--- config.mk ---
export PLATFORM = ihp-sg13g2
export DESIGN_NAME = logic_gate_n_sweep_flat
export DESIGN_NICKNAME = d
export VERILOG_FILES = /design/src/rtl/logic_gate_n_sweep_if.sv /design/src/rtl/logic_gate_n_sweep.sv /design/src/flat_wrapper.sv
export SDC_FILE = /design/constraint.sdc
export NUM_CORES = 1
export LEC_CHECK = 0
export BUFFER_PORTS_ARGS = -buffer_cell sg13g2_buf_2
export CORE_MARGIN = 20
export CORE_UTILIZATION = 25
export CTS_BUF_LIST = sg13g2_buf_4 sg13g2_buf_8
export CTS_CLUSTER_DIAMETER = 200
export DETAILED_ROUTE_END_ITERATION = 6
export PLACE_DENSITY = 0.41
export SLEW_MARGIN = 25
export SYNTH_ARGS = -nofsm -noshare
export SYNTH_HDL_FRONTEND = slang
export SYNTH_SLANG_ARGS = --single-unit
--- constraint.sdc ---
create_clock -name clk -period 2.5 [get_ports clk]
set_clock_uncertainty 0.05 [all_clocks]
set_input_delay 0.25 -clock clk [delete_from_list [all_inputs] [get_ports clk]]
set_output_delay 0.25 -clock clk [all_outputs]
set_load 0.02 [all_outputs]
--- src/rtl/logic_gate_n_sweep_if.sv ---
// Gate/sweep bus for logic_gate_n_sweep: live inputs and requests in, gate and sweep status out.
interface logic_gate_n_sweep_if #(
    parameter int N = 3
);
    logic [N-1:0] x;
    logic [2:0]   op;
    logic         start;
    logic         z0;
    logic         busy;
    logic         done;
    logic [N-1:0] vec;
    logic [N:0]   ones_cnt;

    modport master (
        output x, op, start,
        input  z0, busy, done, vec, ones_cnt
    );

    modport slave (
        input  x, op, start,
        output z0, busy, done, vec, ones_cnt
    );
endinterface

--- src/rtl/logic_gate_n_sweep.sv ---
// N-input reduction gate with registered output and an exhaustive truth-table sweep engine.
// Optional LOGIC_GATE_SYNC_EN adds a 2-FF synchroniser on the live x inputs.
module logic_gate_n_sweep #(
    parameter int N     = 3,
    parameter int DWELL = 12
) (
    input  logic                 clk,
    input  logic                 rstn,
    logic_gate_n_sweep_if.slave  bus
);
    localparam int           DW    = (DWELL > 1) ? $clog2(DWELL) : 1;
    localparam logic [DW-1:0] DLAST = DW'(DWELL - 1);
    localparam logic [N-1:0]  VLAST = '1;

    typedef enum logic [1:0] {
        IDLE,
        SWEEP,
        DONE
    } state_t;

    state_t        state, state_nx;
    logic [2:0]    op_q;
    logic [N-1:0]  vec_q;
    logic [DW-1:0] dcnt;
    logic [N:0]    ones_q;
    logic          z0_q;
    logic [N-1:0]  x_g;
    logic          live_bit;
    logic          sweep_bit;
    logic          dwell_end;

    function automatic logic gate_f(input logic [N-1:0] v, input logic [2:0] f);
        case (f)
            3'd0:    return &v;
            3'd1:    return |v;
            3'd2:    return ^v;
            3'd3:    return ~&v;
            3'd4:    return ~|v;
            3'd5:    return ~^v;
            default: return 1'b0;
        endcase
    endfunction

`ifdef LOGIC_GATE_SYNC_EN
    logic [N-1:0] x_s1, x_s2;

    always_ff @(posedge clk or negedge rstn) begin
        if (!rstn) begin
            x_s1 <= '0;
            x_s2 <= '0;
        end else begin
            x_s1 <= bus.x;
            x_s2 <= x_s1;
        end
    end

    assign x_g = x_s2;
`else
    assign x_g = bus.x;
`endif

    assign live_bit  = gate_f(x_g, bus.op);
    assign sweep_bit = gate_f(vec_q, op_q);
    assign dwell_end = (dcnt == DLAST);

    always_comb begin
        state_nx = state;
        case (state)
            IDLE:    if (bus.start) state_nx = SWEEP;
            SWEEP:   if (dwell_end && vec_q == VLAST) state_nx = DONE;
            DONE:    state_nx = IDLE;
            default: state_nx = IDLE;
        endcase
    end

    // In DONE the gate already follows the live inputs again.
    always_ff @(posedge clk or negedge rstn) begin
        if (!rstn) begin
            state  <= IDLE;
            op_q   <= '0;
            vec_q  <= '0;
            dcnt   <= '0;
            ones_q <= '0;
            z0_q   <= 1'b0;
        end else begin
            state <= state_nx;
            case (state)
                IDLE: begin
                    z0_q <= live_bit;
                    if (bus.start) begin
                        op_q   <= bus.op;
                        vec_q  <= '0;
                        dcnt   <= '0;
                        ones_q <= '0;
                    end
                end
                SWEEP: begin
                    z0_q <= sweep_bit;
                    if (dwell_end) begin
                        ones_q <= ones_q + {{N{1'b0}}, sweep_bit};
                        dcnt   <= '0;
                        // Last vector returns vec to 0 for DONE instead of wrapping into another pass.
                        vec_q  <= (vec_q == VLAST) ? '0 : vec_q + N'(1);
                    end else begin
                        dcnt <= dcnt + DW'(1);
                    end
                end
                DONE: begin
                    z0_q <= live_bit;
                end
                default: ;
            endcase
        end
    end

    assign bus.z0       = z0_q;
    assign bus.busy     = (state == SWEEP);
    assign bus.done     = (state == DONE);
    assign bus.vec      = vec_q;
    assign bus.ones_cnt = ones_q;
endmodule

--- src/flat_wrapper.sv ---
// flat-port wrapper written by rule: the top's interface ports become plain ports
module logic_gate_n_sweep_flat 
#(
    parameter int N     = 3,
    parameter int DWELL = 12
)
  (clk, rstn, bus_x, bus_op, bus_start, bus_z0, bus_busy, bus_done, bus_vec, bus_ones_cnt);
  logic_gate_n_sweep_if #(.N(N)) bus_i ();
  input  logic clk;
  input  logic rstn;
  input wire logic [$bits(bus_i.x)-1:0] bus_x;
  input wire logic [$bits(bus_i.op)-1:0] bus_op;
  input wire logic [$bits(bus_i.start)-1:0] bus_start;
  output wire logic [$bits(bus_i.z0)-1:0] bus_z0;
  output wire logic [$bits(bus_i.busy)-1:0] bus_busy;
  output wire logic [$bits(bus_i.done)-1:0] bus_done;
  output wire logic [$bits(bus_i.vec)-1:0] bus_vec;
  output wire logic [$bits(bus_i.ones_cnt)-1:0] bus_ones_cnt;
  assign bus_i.x = bus_x;
  assign bus_i.op = bus_op;
  assign bus_i.start = bus_start;
  assign bus_z0 = bus_i.z0;
  assign bus_busy = bus_i.busy;
  assign bus_done = bus_i.done;
  assign bus_vec = bus_i.vec;
  assign bus_ones_cnt = bus_i.ones_cnt;
  logic_gate_n_sweep #(.N(N), .DWELL(DWELL)) u_core (.clk(clk), .rstn(rstn), .bus(bus_i));
endmodule
* Yosys cells after proc, flatten, opt, wreduce, memory -nomap -nowiden
Cells that the tools add are included.
** Operators by class
- Add/subtract/negate cells :: 3
- Equal/unequal tests :: 17
- Mux-type cells :: 15
- Reductions and logical operators :: 23
** Operator list (number)
- 4-bit one-hot mux with 2 select lines :: 2
- 3-bit == test (second input constant) :: 5
- 3-bit by 2-bit == test with 1-bit output (second input constant) :: 4
- 4-bit 2-to-1 mux :: 3
- 1-bit one-hot mux with 6 select lines :: 2
- 3-bit 2-to-1 mux :: 3
- 3-bit AND reduction :: 3
- 3-bit by 1-bit == test with 1-bit output (second input constant) :: 2
- 3-bit logical NOT :: 2
- 3-bit one-hot mux with 2 select lines :: 1
- 2-bit AND reduction :: 3
- 3-bit OR reduction :: 2
- 3-bit XNOR reduction :: 2
- 3-bit XOR reduction :: 2
- 4-bit by 1-bit adder with 4-bit output :: 1
- 4-bit by 1-bit adder with 4-bit output (second input constant) :: 1
- 4-bit == test (second input constant) :: 1
- 1-bit logical NOT :: 4
- 2-bit 2-to-1 mux :: 2
- 2-bit by 1-bit inequality test with 1-bit output (second input constant) :: 2
- 2-bit one-hot mux with 2 select lines :: 1
- 2-bit nonzero test :: 2
- 3-bit by 1-bit adder with 3-bit output (second input constant) :: 1
- 2-bit by 1-bit == test with 1-bit output (second input constant) :: 1
- other kinds (6) :: 6
** Word-level totals
- Bits in registers :: 17
- Input bits :: 9
- Output and inout port bits :: 10
- Word-level logic and storage cells :: 64

* Logic depth before layout (Yosys ltp)
- Depth after elaboration :: 6
- Mapped depth :: 8
- Depth with buffers taken out :: 7

* Worst setup path after synthesis
OpenSTA, ideal clock, no wires.
- Path kind :: reg2reg
- Start :: reg u_core.vec_q[1] (netlist: u_core.bus.vec[1])
- End :: reg u_core.ones_q[3] (netlist: u_core.bus.ones_cnt[3])
- Library setup time :: 0.122 ns
- Arrival time :: 1.177 ns
- Data required time :: 2.328 ns
- Slack :: 1.151 ns
- Stages on the path, launching flop included :: 7
- Buffers on the path :: 0
- Period minus slack after synthesis :: 1.349 ns
- Cell sequence :: dfrbpq_1 > nor2b_1 > a221oi_1 > a221oi_1 > nand4_1 > nor3_1 > mux2_1
** On the way
- Longest elaborated chain between the ends :: 6
- Elaborated cells on any way between the ends :: 10
** Ends and longest elaborated chain
- start, declared :: RTL line logic_gate_n_sweep.sv:23 : logic [N-1:0] vec_q;
- start signal, assigned :: RTL line logic_gate_n_sweep.sv:103 : vec_q <= (vec_q == VLAST) ? '0 : vec_q + N'(1);
- 3-bit OR reduction / 3-bit AND reduction (equally long branches)
- 1-bit logical NOT, on equally long branches :: RTL line logic_gate_n_sweep.sv:38, logic_gate_n_sweep.sv:37
- 1-bit one-hot mux with 6 select lines * :: RTL line logic_gate_n_sweep.sv:33 : case (f)
- 4-bit by 1-bit adder with 4-bit output * :: RTL line logic_gate_n_sweep.sv:100 : ones_q <= ones_q + {{N{1'b0}}, sweep_bit};
- 4-bit 2-to-1 mux * :: RTL line logic_gate_n_sweep.sv:99 : if (dwell_end) begin
- 4-bit one-hot mux with 2 select lines * :: RTL line logic_gate_n_sweep.sv:87 : case (state)
- end signal, assigned :: RTL line logic_gate_n_sweep.sv:100
- end, declared :: RTL line logic_gate_n_sweep.sv:25 : logic [N:0] ones_q;
Every way passes the cells marked *; elsewhere a longest branch is shown, timed or not. The select of a mux whose other input is x is not followed.
A chain may end at the register's enable or synchronous reset.

* Final worst setup path
Same ends and word-level chain as after synthesis.

==> results.tsv <==
stage	metric	value	unit
outcome	run_status	finished, final reports clean	
floorplanning	taps	0	
global_route	grt.total_usage	0.03683	
global_route	grt_pass1_vias	1075	
setup_path	critical_path_required	2520	ps
timing	rsz0062_at_grt	no	
pwr	p_int	0.0007820	W
job	cap_viol_max_count	0	
global_route	overflow	0	
synth	syn_area	1956	um2
timing	hold_violations	0	
drt	ant_nets	0	
layout	diodes	0	
drt	wl_per_cell	24.71	um
global_route	grt_pass1_wl	6465	um
pwr	swShare	0.3291	
setup_path	critical_path_class	reg2reg	
setup_path	timing.rr.start	u_core.bus.vec[1]$_DFFE_PN0P_	
layout	drive_gt1_frac	0.1463	
synth	synthCells	134	
global_route	antenna_found_initial	0	
synth	synth.net_count	143	
pwr	switchingPower	0.0003838	W
timing	finalCritPeriodShare	0.6771	
timing	timing.final.max_slew_violations	0	
drt	drt_iter0_markers	41	
clock_network	clockBufferDepth	2	
timing	tns	0	ps
clock_network	clock_latency	180	ps
layout	syn2layout_area_growth	13.08	%
setup_path	crit_buf_inv	2	
drt	via_per_inst	6.256	
drt	wl	4052	um
pwr	comb_power_share	0.366	
global_route	grt_max_degree	9	
setup_path	worst_path_most_repeated_cell	buf_1	
timing	drv_fanout	0	
floorplanning	design.core.area	7305	um2
setup_path	reg2regPathDepth	7	
timing	hold_ws	205.7	ps
setup_path	rr_endpoint	u_core.bus.ones_cnt[3]$_DFFE_PN0P_	
synth	yosys_warnings	1	
pwr	power_density	527.2	nW/um2
place	portBuffers	18	
drt	remaining_drc_errors	0	
timing	worst_slew_pin_slew	271.6	ps
setup_path	cp_cell_sequence	buf_1, buf_1, nor2_1, a221oi_1, nand4_1, nor3_1, mux2_1	
layout	nFillCells	524	
clock_network	clock_sinks	17	
place	post-dp-hpwl	3156	um
setup_path	crit_family	simple AND/OR/NAND/NOR gates	
clock_network	htree_num_levels	2	
floorplanning	rows	22	
clock_network	cts_tree	built	
clock_network	clk_pin_slew_worst_paths	40	ps
setup_path	regToRegSetupSlack	810	ps
worst_hold_path	worstHoldPathType	in2async	
timing	clock.fmax	590.8	MHz
place	place_congestion	0.4844	
floorplanning	die_x	128.5	um
synth	ys_types	26	
layout	finish.utilization	0.3028	
synth	ys.flop_type	dfrbpq_1	
setup_path	cp_max_fo	8	
setup_path	slowest_stage	nand4_1	
pwr	max-vdd-ir-drop	1.792	mV
setup_path	cp.depth	7	
pwr	p_clk_frac	0.123	
layout	sequential_cell_area	832.8	um2
timing	period_needed	1693	ps
synth	postSynthAreaPerCell	14.60	um2
clock_network	numCtsBuffers	5	
synth	synth-seq-area-share	0.4258	
clock_network	clock-root-buffer	buf_4	
pwr	p_leak	321.8	nW
setup_path	cp-end-kind	register	
timing	max-slew-margin-rel	0.8917	
clock_network	cts_setup_buffers	0	
setup_path	critPathMaxStageDelay	300	ps
floorplanning	io_pins	19	
floorplanning	start_util	0.2678	
floorplanning	dieArea	16500	um2
setup_path	crit_arrival	1710	ps
setup_path	start_kind	register	
clock_network	cts-resized-gates	0	
clock_network	ctsHoldBuffers	0	
floorplanning	die_height	128.5	um
synth	ys_ff_latch	17	
drt	vias	1026	
drt	firstDrtPassIters	4	
layout	nets	172	
pwr	pwr-share-seq	0.511	
timing	setup_viol	0	
layout	multi_input_area	990.7	um2
## per-layer routing
layer	part of all wire	vias up	wire length (um)	global-route usage
Metal1	-	543	-	-
Metal2	0.53	458	2158	0.09415
Metal3	0.44	25	1789	0.05734
Metal4	0.026	0	104	0.0002897
Metal5	0	-	0	0
## through the flow
step | power [W] | instances | area, um2 | worst slack, ps
6_report | 0.001166 | 164 | 2212 | 807.3
5_1_grt | 0.001252 | 164 | 2212 | 646.2
4_1_cts | 0.001180 | 164 | 2212 | 794.8
3_5_place_dp | 0.001030 | 156 | 2123 | 810.3
3_3_place_gp | 0.001025 | 156 | 2123 | 919.4
2_1_floorplan | 0.0009068 | 134 | 1956 | 1151
## cell usage after synthesis, drive strengths merged (2+ instances only)
cell type	count	area [um2]
dfrbpq	17	832.8
o21ai	15	136.1
nor2	14	101.6
inv	12	78.02
a21oi	11	99.79
nand2	9	65.32
nor2b	7	63.50
a22oi	6	65.09
mux2	6	108.9
nand2b	6	54.43
nor3	6	54.43
buf	4	54.43
nand3	4	36.29
nand3b	3	38.10
or3	3	38.10
a221oi	2	29.03
nand4	2	21.77
nor4	2	21.77
or2	2	18.14
## logic make-up after synthesis
group                  after synthesis  share of synthesized area
AND/OR/NAND/NOR                     60                     0.2746
AO/OA/AOI/OAI                       34                     0.1687
flip-flops                          17                     0.4258
buffers and inverters               16                    0.06773
multiplexers                         6                    0.05567
XOR/XNOR                             1                   0.007422
## state kept, by name, summed over array words and instances (netlist names)
register / count
u_core.state: 2
u_core.op_q: 3
u_core.dcnt: 4
u_core.bus.vec: 3
u_core.bus.ones_cnt: 4
u_core.bus.z0: 1
## worst max path at each step
| stage | start | to | slack, ps |
|---|---|---|---|
| detailed placement | u_core.bus.vec[1]$_DFFE_PN0P_ | u_core.bus.ones_cnt[3]$_DFFE_PN0P_ | 810 |
| floorplan | u_core.bus.vec[1]$_DFFE_PN0P_ | u_core.bus.ones_cnt[3]$_DFFE_PN0P_ | 1150 |
| CTS | u_core.bus.vec[1]$_DFFE_PN0P_ | u_core.bus.ones_cnt[3]$_DFFE_PN0P_ | 790 |
| finish | u_core.bus.vec[1]$_DFFE_PN0P_ | u_core.bus.ones_cnt[3]$_DFFE_PN0P_ | 810 |
| global route | u_core.bus.vec[1]$_DFFE_PN0P_ | u_core.bus.ones_cnt[3]$_DFFE_PN0P_ | 650 |
| global placement | u_core.bus.vec[1]$_DFFE_PN0P_ | u_core.bus.ones_cnt[3]$_DFFE_PN0P_ | 920 |
## power by group through the flow
stage | logic (W) | clock network, W | registers [W]
after global placement | 0.000427 | 0 | 0.000598
after CTS | 0.000432 | 0.000151 | 0.000597
after detailed placement | 0.000430 | 0 | 0.000600
after floorplan | 0.000301 | 0 | 0.000605
final | 0.000427 | 0.000144 | 0.000596
after global routing | 0.000482 | 0.000162 | 0.000609
## layout by cell type (no fill, tap or decap)
cell type / netlist / final
buf_2: 1 / 18
dfrbpq_1: 17 / 17
o21ai_1: 15 / 15
inv_1: 11 / 14
nor2_1: 14 / 14
a21oi_1: 11 / 11
nand2_1: 9 / 9
buf_1: 1 / 8
nor2b_1: 7 / 7
nand2b_1: 6 / 6
mux2_1: 6 / 6
nor3_1: 6 / 6
a22oi_1: 6 / 6
buf_4: 1 / 5
nand3_1: 4 / 4
nand3b_1: 3 / 3
or3_1: 3 / 3
or2_1: 2 / 2
a221oi_1: 2 / 2
nor4_1: 2 / 2
nand4_1: 2 / 2
inv_8: 1 / 1
and2_1: 1 / 1
xor2_1: 1 / 1
or4_1: 1 / 1
## cell type report
class / instances / area share
clock buffers: 5 / 0.03281
clock inverters: 3 / 0.007383
inverters: 12 / 0.03527
multi-input cells: 101 / 0.4479
flip-flops and latches: 17 / 0.3765
repair buffers: 26 / 0.1001
Power figures use the tool's default switching activity.
